## config.mk

```make
export PLATFORM = ihp-sg13g2
export DESIGN_NAME = zero_run_cntr
export DESIGN_NICKNAME = d
export VERILOG_FILES = /design/src/rtl/zero_run_cntr.sv
export SDC_FILE = /design/constraint.sdc
export NUM_CORES = 1
export LEC_CHECK = 0
export BUFFER_PORTS_ARGS = -buffer_cell sg13g2_buf_1
export CAP_MARGIN = 20
export CORE_ASPECT_RATIO = 1.25
export CORE_MARGIN = 20
export CORE_UTILIZATION = 45
export CTS_BUF_LIST = sg13g2_buf_8
export CTS_CLUSTER_DIAMETER = 100
export DETAILED_ROUTE_END_ITERATION = 6
export PLACE_DENSITY = 0.78
export SETUP_SLACK_MARGIN = 0.5
export SYNTH_ARGS = -nofsm -noshare
export SYNTH_HDL_FRONTEND = slang
export SYNTH_SLANG_ARGS = --single-unit
```

## constraint.sdc

```tcl
create_clock -name clk -period 1.6 [get_ports clk]
set_clock_uncertainty 0.15 [all_clocks]
set_input_delay 0 -clock clk [delete_from_list [all_inputs] [get_ports clk]]
set_output_delay 0 -clock clk [all_outputs]
set_load 0.01 [all_outputs]
```

## src/rtl/zero_run_cntr.sv

```systemverilog
// zero_run_cntr: per-channel zero-sample counters (cumulative or run-length), threshold pulse,
// sticky limit flag and registered readout. Define ZCNT_SAT_EN for saturating counters; default wraps.
module zero_run_cntr #(
    parameter int NCH = 4,
    parameter int DW  = 7,
    parameter int CW  = 4,
    localparam int SW = (NCH > 1) ? $clog2(NCH) : 1
) (
    input  logic              clk,
    input  logic              rst,
    // in_valid qualifies in_data for every channel; there is no ready, every valid cycle is consumed.
    input  logic              in_valid,
    input  logic [NCH*DW-1:0] in_data,
    input  logic              mode,
    input  logic              clr,
    input  logic [CW-1:0]     thresh,
    input  logic [SW-1:0]     rd_sel,
    output logic [CW-1:0]     zcnt_out,
    output logic [NCH-1:0]    hit,
    output logic [NCH-1:0]    flag
);

    localparam logic [CW-1:0] CNT_MAX = {CW{1'b1}};

    logic [CW-1:0]  cnt_q [NCH];
    logic [CW-1:0]  cnt_d [NCH];
    logic [NCH-1:0] hit_q;
    logic [NCH-1:0] hit_d;
    logic [NCH-1:0] flag_q;
    logic [NCH-1:0] flag_d;
    logic [CW-1:0]  zcnt_out_q;
    logic [CW-1:0]  zcnt_out_d;
    logic [NCH-1:0] is_zero;
    logic [NCH-1:0] at_max;

    always_comb begin
        for (int i = 0; i < NCH; i++) begin
            is_zero[i] = (in_data[i*DW +: DW] == '0);
            at_max[i]  = (cnt_q[i] == CNT_MAX);
        end
    end

    always_comb begin
        for (int i = 0; i < NCH; i++) begin
            cnt_d[i]  = cnt_q[i];
            flag_d[i] = flag_q[i];
            hit_d[i]  = 1'b0;
            if (clr) begin
                cnt_d[i]  = '0;
                flag_d[i] = 1'b0;
            end else if (in_valid) begin
                if (is_zero[i]) begin
                    if (at_max[i]) begin
                        flag_d[i] = 1'b1;
`ifdef ZCNT_SAT_EN
                        cnt_d[i] = CNT_MAX;
`else
                        cnt_d[i] = '0;
`endif
                    end else begin
                        cnt_d[i] = cnt_q[i] + 1'b1;
                    end
                end else if (mode) begin
                    cnt_d[i] = '0;
                end
                // Pulse only on the transition into thresh, so a held count does not re-fire.
                hit_d[i] = (thresh != '0) && (cnt_d[i] == thresh) && (cnt_q[i] != thresh);
            end
        end
    end

    // Readout samples the pre-update counter; out-of-range selects read as zero.
    always_comb begin
        zcnt_out_d = '0;
        if (int'(rd_sel) < NCH) begin
            zcnt_out_d = cnt_q[rd_sel];
        end
    end

    always_ff @(posedge clk or posedge rst) begin
        if (rst) begin
            for (int i = 0; i < NCH; i++) begin
                cnt_q[i] <= '0;
            end
            hit_q      <= '0;
            flag_q     <= '0;
            zcnt_out_q <= '0;
        end else begin
            for (int i = 0; i < NCH; i++) begin
                cnt_q[i] <= cnt_d[i];
            end
            hit_q      <= hit_d;
            flag_q     <= flag_d;
            zcnt_out_q <= zcnt_out_d;
        end
    end

    assign zcnt_out = zcnt_out_q;
    assign hit      = hit_q;
    assign flag     = flag_q;

endmodule
```

==> results of run 1 <==
==> state kept, by name (all words and copies together), names as in the netlist <==
register,count
zcnt_out,4
hit,4
cnt_q,16
flag,4
==> metrics by stage <==
| step | worst slack [ns] | std cells | power [mW] | hold WS [ns] | util |
|---|---|---|---|---|---|
| finish | 0.386 | 362 | 1.50 | 0.00339 | 0.555 |
| global route | 0.349 | 362 | 1.55 | 0.0260 | 0.555 |
| CTS | 0.420 | 358 | 1.51 | 0.00305 | 0.547 |
| detailed placement | 0.277 | 328 | 1.09 | 0.0676 | 0.509 |
| global placement | 0.331 | 328 | 1.09 | 0.0583 | 0.509 |
| floorplan | 0.417 | 278 | 1.05 | -0.0266 | - |
==> worst register-to-register path, stage by stage, from the launching register on <==
cell	delay [ns]
dfrbpq_2	0.19
nand3_1	0.13
and2_1	0.12
a221oi_1	0.19
xor2_1	0.16
and4_1	0.16
==> cell usage after synthesis (8+ instances only) <==
| cell | number |
|---|---|
| a221oi_1 | 18 |
| nand3_1 | 16 |
| nor3_1 | 10 |
| nand2_1 | 21 |
| nor2b_1 | 8 |
| o21ai_1 | 11 |
| nor4_1 | 8 |
| a21oi_1 | 15 |
| dfrbpq_1 | 28 |
| xor2_1 | 26 |
| nor2_1 | 22 |
| inv_1 | 15 |
| a22oi_1 | 9 |
==> what timing repair did <==
item                                    CTS  global route
pin swaps                                 9             8
endpoints found under the setup margin    4             9
hold endpoints to repair                  7             0
setup buffers                            20             4
hold buffers                              2             0
gates resized for setup                   7             9
==> power by group through the flow <==
stage	Clock (mW)	Combinational, mW	Sequential (mW)
floorplan	0	0.0865	0.959
global placement	0	0.133	0.959
detailed placement	0	0.136	0.959
CTS	0.421	0.140	0.949
global route	0.444	0.153	0.949
finish	0.412	0.142	0.950
==> cell families after synthesis <==
family | synth area share
AND/OR/NAND/NOR | 0.294
buffers and inverters | 0.0745
XOR/XNOR | 0.0970
AO/OA/AOI/OAI | 0.154
multiplexers | 0.0537
flip-flops | 0.327
==> layout make-up <==
class / instances / area [um2]
Sequential cell: 28 / 1390
Inverter: 15 / 81.6
Timing Repair Buffer: 93 / 719
Multi-Input combinational cell: 218 / 2540
Fill cell: 501 / 3910
Clock inverter: 3 / 16.3
Clock buffer: 5 / 118
==> routing by layer <==
| layer | wire length [um] | vias up | GRT usage |
|---|---|---|---|
| Metal5 | 0 | - | 0 |
| Metal4 | 533 | 0 | 0.00254 |
| Metal3 | 3800 | 102 | 0.0946 |
| Metal2 | 5240 | 1087 | 0.193 |
| Metal1 | - | 1216 | - |
==> worst min path at each step <==
stage                                 end  slack (ns)  depth (start not counted)
floorplan           zcnt_out[0]$_DFF_PP0_       -0.03                          1
global placement    cnt_q[14]$_DFFE_PP0P_        0.06                          2
detailed placement  cnt_q[12]$_DFFE_PP0P_        0.07                          2
CTS                  cnt_q[0]$_DFFE_PP0P_       0.003                          3
global route         cnt_q[7]$_DFFE_PP0P_        0.03                          2
finish               cnt_q[0]$_DFFE_PP0P_       0.003                          3
==> flow_metrics.tcl, run 1 <==
set metrics [dict create \
    drc 0 \
    place_area_mm2 0.00447 \
    dieArea_mm2 0.0187 \
    timing.final.crit_share 0.759 \
    power_switching_mw 0.259 \
    drive_above_1_share 0.122 \
    ys.flop_type "dfrbpq_1" \
    rsz0062_at_grt "yes" \
    intPower_mw 1.24 \
    finalNetCount 400 \
    clk_latency_ns 0.15 \
    crit_path_max_fanout 3 \
    grt_usage 0.0692 \
    endpoint "hit[1]$_DFF_PP0_" \
    synth_cells 278 \
    grt_pass1_wl_um 14600 \
    core_area_mm2 0.00877 \
    htree_levels 2 \
    crit_family "simple AND/OR/NAND/NOR gates" \
    maxSlewViolCount 0 \
    drv_fanout 0 \
    antenna_found_initial 0 \
    setup_viol 0 \
    drt_pass1_iterations 5 \
    min_period_ns 1.21 \
    power.leakage_nw 265 \
    worstMarginPinSlew_ns 0.310 \
    cellPowerDensity_mw_per_mm2 309 \
    vias 2405 \
    io_pins 51 \
    die_w_um 126 \
    synth_top_area_cell "dfrbpq_1" \
    status "complete, no violations" \
    crit_buf_inv 0 \
    clkSlewWorstSetupHoldPaths_ns 0.03 \
    port_buffers 50 \
    cts_buffer_depth 2 \
    drt_iter0_drc 201 \
    start_util 0.478 \
    cts.sinks 28 \
    core.rowCount 27 \
    layout_common_cells "buf_1 (80), xor2_1 (26), nor2_1 (22), nand2_1 (19)" \
    pwr-share-comb 0.094 \
    synth_top_area_share 0.327 \
    cts-buffers-inserted 5 \
    grt_max_degree 9 \
    worst_path_largest_cell_delay_ns 0.19 \
    tritoncts "done" \
    path_class "flip-flop to flip-flop" \
    max_freq_mhz 823 \
    routabilityCongestion 0.553 \
    min_from "in_valid" \
    dpl.hpwl_um 7040 \
    syn_to_final_growth_pct 16.0 \
    synth.cell_area_mm2 0.00419 \
    hp-class "primary input to flip-flop" \
    drtAntennaViolNets 0 \
    seq_power_share 0.632 \
    final_area_mm2 0.00486 \
    overflow 0 \
    ys_ff_latch 28 \
    rrSetupSlack_ns 0.39 \
    r2r_end "hit[1]$_DFF_PP0_" \
    slew_headroom 0.877 \
    cp-start-kind "flip-flop" \
    layout.cells.most_common "buf_1" \
    wire_per_inst_um 26.4 \
    critPathRequiredTime_ns 1.48 \
    yosys.cell_types.count 33 \
    reg2reg_depth 5 \
    hold_viol_final 0 \
    synth_nets 317 \
    drv_cap 0 \
    crit_path_cell_trace "nand3_1, and2_1, a221oi_1, xor2_1, and4_1" \
    switching_share 0.172 \
    insertedDiodeCount 0 \
    cp.depth 5 \
    r2r-start "cnt_q[8]$_DFFE_PP0P_" \
    avgViaCountPerCell 6.64 \
    netlist_top_cells_area "dfrbpq_1 (33%), xor2_1 (9.0%), a221oi_1 (6.2%)" \
    critical_path.slowest_cell "dfrbpq_2" \
    synth_area_per_cell_um2 15.1 \
    ir_drop_mv 2.66 \
    setup_tns_ns 0 \
    yosysSeqAreaShare 0.327 \
    tap_cells 0 \
    ys_warn_count 1 \
    crit_path_start "cnt_q[8]$_DFFE_PP0P_" \
    first_global_vias 2249 \
    arrival_ns 1.09 \
    end_kind "flip-flop" \
    die_h_um 148 \
    p_clk_frac 0.274 \
    root_buffer "buf_8" \
    wl_um 9570 \
]
No activity file was read; power rests on OpenSTA's default activity.
==> inputs of run 2 (changes only) <==
--- a/config.mk
+++ b/config.mk
@@ -5,6 +5,7 @@
 export SDC_FILE = /design/constraint.sdc
 export NUM_CORES = 1
 export LEC_CHECK = 0
+export ABC_AREA = 1
 export BUFFER_PORTS_ARGS = -buffer_cell sg13g2_buf_1
 export CAP_MARGIN = 20
 export CORE_ASPECT_RATIO = 1.25
@@ -13,7 +14,7 @@
 export CTS_BUF_LIST = sg13g2_buf_8
 export CTS_CLUSTER_DIAMETER = 100
 export DETAILED_ROUTE_END_ITERATION = 6
-export PLACE_DENSITY = 0.78
+export PLACE_DENSITY = 0.79
 export SETUP_SLACK_MARGIN = 0.5
 export SYNTH_ARGS = -nofsm -noshare
 export SYNTH_HDL_FRONTEND = slang
==> constraint.sdc (replaced) <==
create_clock -name clk -period 1.3 [get_ports clk]
set_clock_uncertainty 0.15 [all_clocks]
set_input_delay 0 -clock clk [delete_from_list [all_inputs] [get_ports clk]]
set_output_delay 0 -clock clk [all_outputs]
set_load 0.01 [all_outputs]
==> run 2 against run 1 <==
Cell count is 10% higher. Setup slack lost 0.20 ns. Design area fell by 3.0%. Hold slack better by 0.023 ns. Global-route usage hardly changed. Power is 23% higher. Synthesized area fell by 11%. Die area shrank 8.1%. Utilization up 4.0 points. Register-to-register slack got worse by 0.20 ns. Wire length decreased by 6.4%. Synthesized cell count increased by 4.7%. Highest routed layer is now Metal5.
==> flow_metrics.tcl, run 2 <==
set metrics [dict create \
    status "complete, no violations" \
    core.rowCount 26 \
    drt_pass1_iterations 4 \
    top_register "cnt_q" \
    post-synth-top-count-cell "nand2_1" \
    dpl.hpwl_um 6340 \
    fin_util 0.595 \
    finalPower_mw 1.86 \
    yosysSeqAreaShare 0.369 \
    first_global_vias 2032 \
    final_area_mm2 0.00472 \
    synth_area_per_cell_um2 12.8 \
    wl_um 8950 \
    hold_viol_final 0 \
    clkSlewWorstSetupHoldPaths_ns 0.03 \
    power.leakage_nw 218 \
    rsz0062_at_grt "yes" \
    insertedDiodeCount 0 \
    arrival_ns 0.99 \
    seq_power_share 0.634 \
    grt_use_metal3 0.101 \
    grt_pass1_wl_um 13100 \
    drtAntennaViolNets 0 \
    ys_warn_count 1 \
    drv_cap 0 \
    reg2reg_depth 7 \
    grt_usage 0.0696 \
    grtUsagemetal4 0.00277 \
    tap_cells 0 \
    dieArea_mm2 0.0172 \
    switching_share 0.173 \
    syn_to_final_growth_pct 26.9 \
    path_class "flip-flop to flip-flop" \
    die_w_um 121 \
    yosys.cell_types.count 25 \
    root_buffer "buf_8" \
    hp-class "primary input to flip-flop" \
    synth_common_cells "nand2_1 (76), inv_1 (29), dfrbpq_1 (28), nand3_1 (22), o21ai_1 (22)" \
    largest_reg_flops 16 \
    htree_levels 2 \
    ir_drop_mv 6.32 \
    overflow 0 \
    synth_nets 330 \
    ys_ff_latch 28 \
    worstMarginPinSlew_ns 0.263 \
    maxSlewViolCount 0 \
    setup_tns_ns 0 \
    intPower_mw 1.53 \
    crit_path_max_fanout 7 \
    grt_max_degree 9 \
    max_freq_mhz 900 \
    synth_top_area_share 0.369 \
    core_area_mm2 0.00793 \
    layout_common_cells "buf_1 (89), nand2_1 (62), inv_1 (27), nand2_2 (24)" \
    min_period_ns 1.11 \
    drive_above_1_share 0.218 \
    critPathRequiredTime_ns 1.18 \
    cts.sinks 28 \
    port_buffers 50 \
    timing.final.crit_share 0.855 \
    cts-buffers-inserted 5 \
    place_area_mm2 0.00417 \
    tritoncts "done" \
    routabilityCongestion 0.544 \
    pwr-share-comb 0.096 \
    finalNetCount 439 \
    io_pins 51 \
    avgViaCountPerCell 5.75 \
    power_switching_mw 0.321 \
    metal2_usage 0.184 \
    netlist_top_cells_area "dfrbpq_1 (37%), nand2_1 (15%), xnor2_1 (6.6%)" \
    ys.flop_type "dfrbpq_1" \
    cellPowerDensity_mw_per_mm2 393 \
    synth_cells 291 \
    cp-start-kind "flip-flop" \
    p_clk_frac 0.270 \
    clk_latency_ns 0.15 \
    drv_fanout 0 \
    crit_path_cell_trace "nand3_1, buf_1, buf_1, nand3_1, nand2_1, nor2b_2, nor2b_1" \
    antenna_found_initial 0 \
    wire_per_inst_um 22.4 \
    cts_buffer_depth 2 \
    slew_headroom 0.895 \
    synth.cell_area_mm2 0.00372 \
    drt_iter0_drc 178 \
    critical_path.slowest_cell "dfrbpq_2" \
    vias 2301 \
    die_h_um 142 \
    worst_path_largest_cell_delay_ns 0.23 \
    start_util 0.469 \
    drc 0 \
    setup_viol 0 \
    synth_top_area_cell "dfrbpq_1" \
    holdPathStages 4 \
    top_usage_layer "Metal2" \
    layout.cells.most_common "buf_1" \
    end_kind "flip-flop" \
]
==> run 2: power groups by stage <==
stage                     Sequential [mW]  Combinational [mW]  Clock, mW
after floorplan                      1.19              0.0941          0
after global placement               1.19               0.161          0
after CTS                            1.18               0.175      0.505
after global routing                 1.17               0.194      0.535
after detailed placement             1.19               0.165          0
final                                1.18               0.179      0.501
==> run 2: area by class of cell <==
type,count,area (um2)
Fill cell,470,3210
Multi-Input combinational cell,226,2170
Sequential cell,28,1390
Timing Repair Buffer,109,851
Inverter,30,172
Clock buffer,5,118
Clock inverter,2,10.9
==> run 2: kinds of logic (layout without fill, tap and decap cells) <==
family	after synthesis	count (layout)	share of synthesized area
buffers and inverters	37	146	0.0630
AO/OA/AOI/OAI	38	38	0.0947
AND/OR/NAND/NOR	163	163	0.376
flip-flops	28	28	0.369
XOR/XNOR	25	25	0.0977
==> run 2: worst paths after layout <==
kind	endpoint	slack, ns	start
setup / recovery	hit[3]$_DFF_PP0_	0.19	cnt_q[0]$_DFFE_PP0P_
hold / removal	zcnt_out[0]$_DFF_PP0_	0.03	rd_sel[1]
setup reg to reg	hit[3]$_DFF_PP0_	0.19	cnt_q[0]$_DFFE_PP0P_
hold reg to reg	flag[0]$_DFFE_PP0P_	0.14	flag[0]$_DFFE_PP0P_
max in group asynchronous	cnt_q[3]$_DFFE_PP0P_	0.71	rst
min in group asynchronous	cnt_q[13]$_DFFE_PP0P_	0.17	rst
==> run 2: critical path, delay by kind of cell, from the launching register on <==
| kind | cells | cell delay [ns] |
|---|---|---|
| and+or+nand+nor | 5 | 0.43 |
| buffers and inverters | 2 | 0.18 |
| DFF | 1 | 0.23 |
==> run 2: per-stage QoR <==
step                      std cells  hold slack [ns]  setup WS [ns]
after detailed placement        352           0.0701          0.170
after global placement          352           0.0484          0.192
after global routing            400           0.0329          0.143
after floorplan                 291          -0.0973          0.313
after CTS                       392          -0.0101          0.238
final                           400           0.0261          0.188
==> run 2: what timing repair did <==
action                     CTS  global route
hold buffers                 4             0
setup endpoints to repair   23            30
gates resized for setup      5            29
hold endpoints to repair    13             0
setup buffers               29             8
pin swaps                   14            19
==> run 2: per-layer routing <==
layer   vias to the layer above  wire [um]
Metal5                        -          4
Metal4                        2        561
Metal3                      109       3670
Metal2                     1019       4720
Metal1                     1171          -
==> inputs of run 3 (changes only) <==
--- a/config.mk
+++ b/config.mk
@@ -15,6 +15,7 @@
 export CTS_CLUSTER_DIAMETER = 100
 export DETAILED_ROUTE_END_ITERATION = 6
 export PLACE_DENSITY = 0.79
+export RECOVER_POWER = 25
 export SETUP_SLACK_MARGIN = 0.5
 export SYNTH_ARGS = -nofsm -noshare
 export SYNTH_HDL_FRONTEND = slang
==> run 3 against run 2 <==
Sequential share of layout area about the same. Critical path type unchanged. Global-route usage unchanged. Die area unchanged. First-iteration DRC count up 0.56%.
==> flow_metrics.tcl, run 3 (synthesis results as in run 2) <==
set metrics [dict create \
    cp-start-kind "flip-flop" \
    setup_ws_ns 0.188 \
    drv_cap 0 \
    first_global_vias 2032 \
    top_register "cnt_q" \
    tritoncts "done" \
    timing.final.crit_share 0.855 \
    cp.depth 7 \
    root_buffer "buf_8" \
    largest_reg_flops 16 \
    wire_per_inst_um 22.4 \
    crit_path_max_fanout 7 \
    drt_iter0_drc 179 \
    path_class "flip-flop to flip-flop" \
    antenna_found_initial 0 \
    setup_tns_ns 0 \
    start_util 0.469 \
    insertedDiodeCount 0 \
    cts.sinks 28 \
    worst_path_largest_cell_delay_ns 0.23 \
    port_buffers 50 \
    tap_cells 0 \
    drc 0 \
    ir_drop_mv 6.32 \
    drv_fanout 0 \
    crit_path_cell_trace "nand3_1, buf_1, buf_1, nand3_1, nand2_1, nor2b_2, nor2b_1" \
    power.leakage_nw 218 \
    reg2reg_depth 7 \
    crit_path_start "cnt_q[0]$_DFFE_PP0P_" \
    finalNetCount 439 \
    arrival_ns 0.99 \
    cts-buffers-inserted 5 \
    end_kind "flip-flop" \
    critPathRequiredTime_ns 1.18 \
    wl_metal2_um 4720 \
    htree_levels 2 \
    crit_family "simple AND/OR/NAND/NOR gates" \
    layout_common_cells "buf_1 (89), nand2_1 (62), inv_1 (28), nand2_2 (24)" \
    wl_um 8960 \
    crit_buf_inv 2 \
    routabilityCongestion 0.544 \
    die_h_um 142 \
    setup_viol 0 \
    r2r_end "hit[3]$_DFF_PP0_" \
    status "complete, no violations" \
    grt_usage 0.0696 \
    hold_viol_final 0 \
    maxSlewViolCount 0 \
    endpoint "hit[3]$_DFF_PP0_" \
    core.rowCount 26 \
    fin_util 0.595 \
    critical_path.slowest_cell "dfrbpq_2" \
    cellPowerDensity_mw_per_mm2 394 \
    drive_above_1_share 0.215 \
    hp-class "primary input to flip-flop" \
    rrSetupSlack_ns 0.19 \
    dieArea_mm2 0.0172 \
    dpl.hpwl_um 6340 \
    core_area_mm2 0.00793 \
    overflow 0 \
    vias 2305 \
    r2r-start "cnt_q[0]$_DFFE_PP0P_" \
    cts_buffer_depth 2 \
    drt_pass1_iterations 4 \
    drtAntennaViolNets 0 \
    clkSlewWorstSetupHoldPaths_ns 0.03 \
    io_pins 51 \
    die_w_um 121 \
    grt_max_degree 9 \
    slew_headroom 0.895 \
    syn_to_final_growth_pct 26.9 \
    worstMarginPinSlew_ns 0.263 \
    wl_metal4_um 553 \
    dr_wl_metal3_um 3680 \
    clk_latency_ns 0.15 \
    dp_slack_ns 0.170 \
    min_period_ns 1.11 \
    rsz0062_at_grt "yes" \
    grt_pass1_wl_um 13100 \
    max_freq_mhz 899 \
    layout.cells.most_common "buf_1" \
    avgViaCountPerCell 5.76 \
]
[run 3: changes by cell type in the layout (fill, tap and decap cells not counted)]
cell / before / now
inv_1: 27 / 28
inv_2: 5 / 4
[run 3: how the worst min path moves through the flow]
stage / from / cells past startpoint / slack (ns) / to
after floorplan: clr / 1 / -0.1 / flag[0]$_DFFE_PP0P_
after global placement: clr / 2 / 0.05 / flag[1]$_DFFE_PP0P_
after detailed placement: clr / 2 / 0.07 / flag[1]$_DFFE_PP0P_
after CTS: rd_sel[1] / 4 / -0.01 / zcnt_out[2]$_DFF_PP0_
after global routing: rd_sel[1] / 4 / 0.03 / zcnt_out[3]$_DFF_PP0_
final: rd_sel[1] / 4 / 0.03 / zcnt_out[0]$_DFF_PP0_
[run 3: area by class of cell]
class                   instances  area, um2
fillers                       469       3210
multi-input cells             226       2170
flip-flops and latches         28       1390
repair buffers                109        851
inverters                      30        171
clock buffers                   5        118
clock inverters                 2       10.9
[run 3: routing by layer]
layer,part of all wire,vias up,GRT usage
Metal3,0.41,107,0.101
Metal4,0.062,0,0.00277
Metal2,0.53,1027,0.184
Metal5,0,-,0
Metal1,-,1171,-
[run 3: tightest hold or removal path: cells and delay by family]
family	cells	cell delay (ns)
buf+inv	2	0.15
compound gates	2	0.12
[run 3: stage by stage]
step | cell area [um2] | total power [mW] | cells | hold slack [ns]
after floorplan | 3740 | 1.28 | 291 | -0.0973
after global placement | 4170 | 1.35 | 352 | 0.0484
after detailed placement | 4170 | 1.35 | 352 | 0.0701
after CTS | 4590 | 1.86 | 392 | -0.0101
after global routing | 4710 | 1.90 | 400 | 0.0329
final | 4710 | 1.86 | 400 | 0.0268
[run 3: where the power goes]
group	internal, mW	switching (mW)
Sequential	1.17	0.00121
Clock	0.289	0.212
Combinational	0.0703	0.108
[run 3: what timing repair did]
item                                   4_1_cts  5_1_grt
setup endpoints to repair                   23       30
pin swaps                                   14       19
setup buffers                               29        8
hold buffers                                 4        0
endpoints found under the hold margin       13        0
gates resized for setup                      5       29
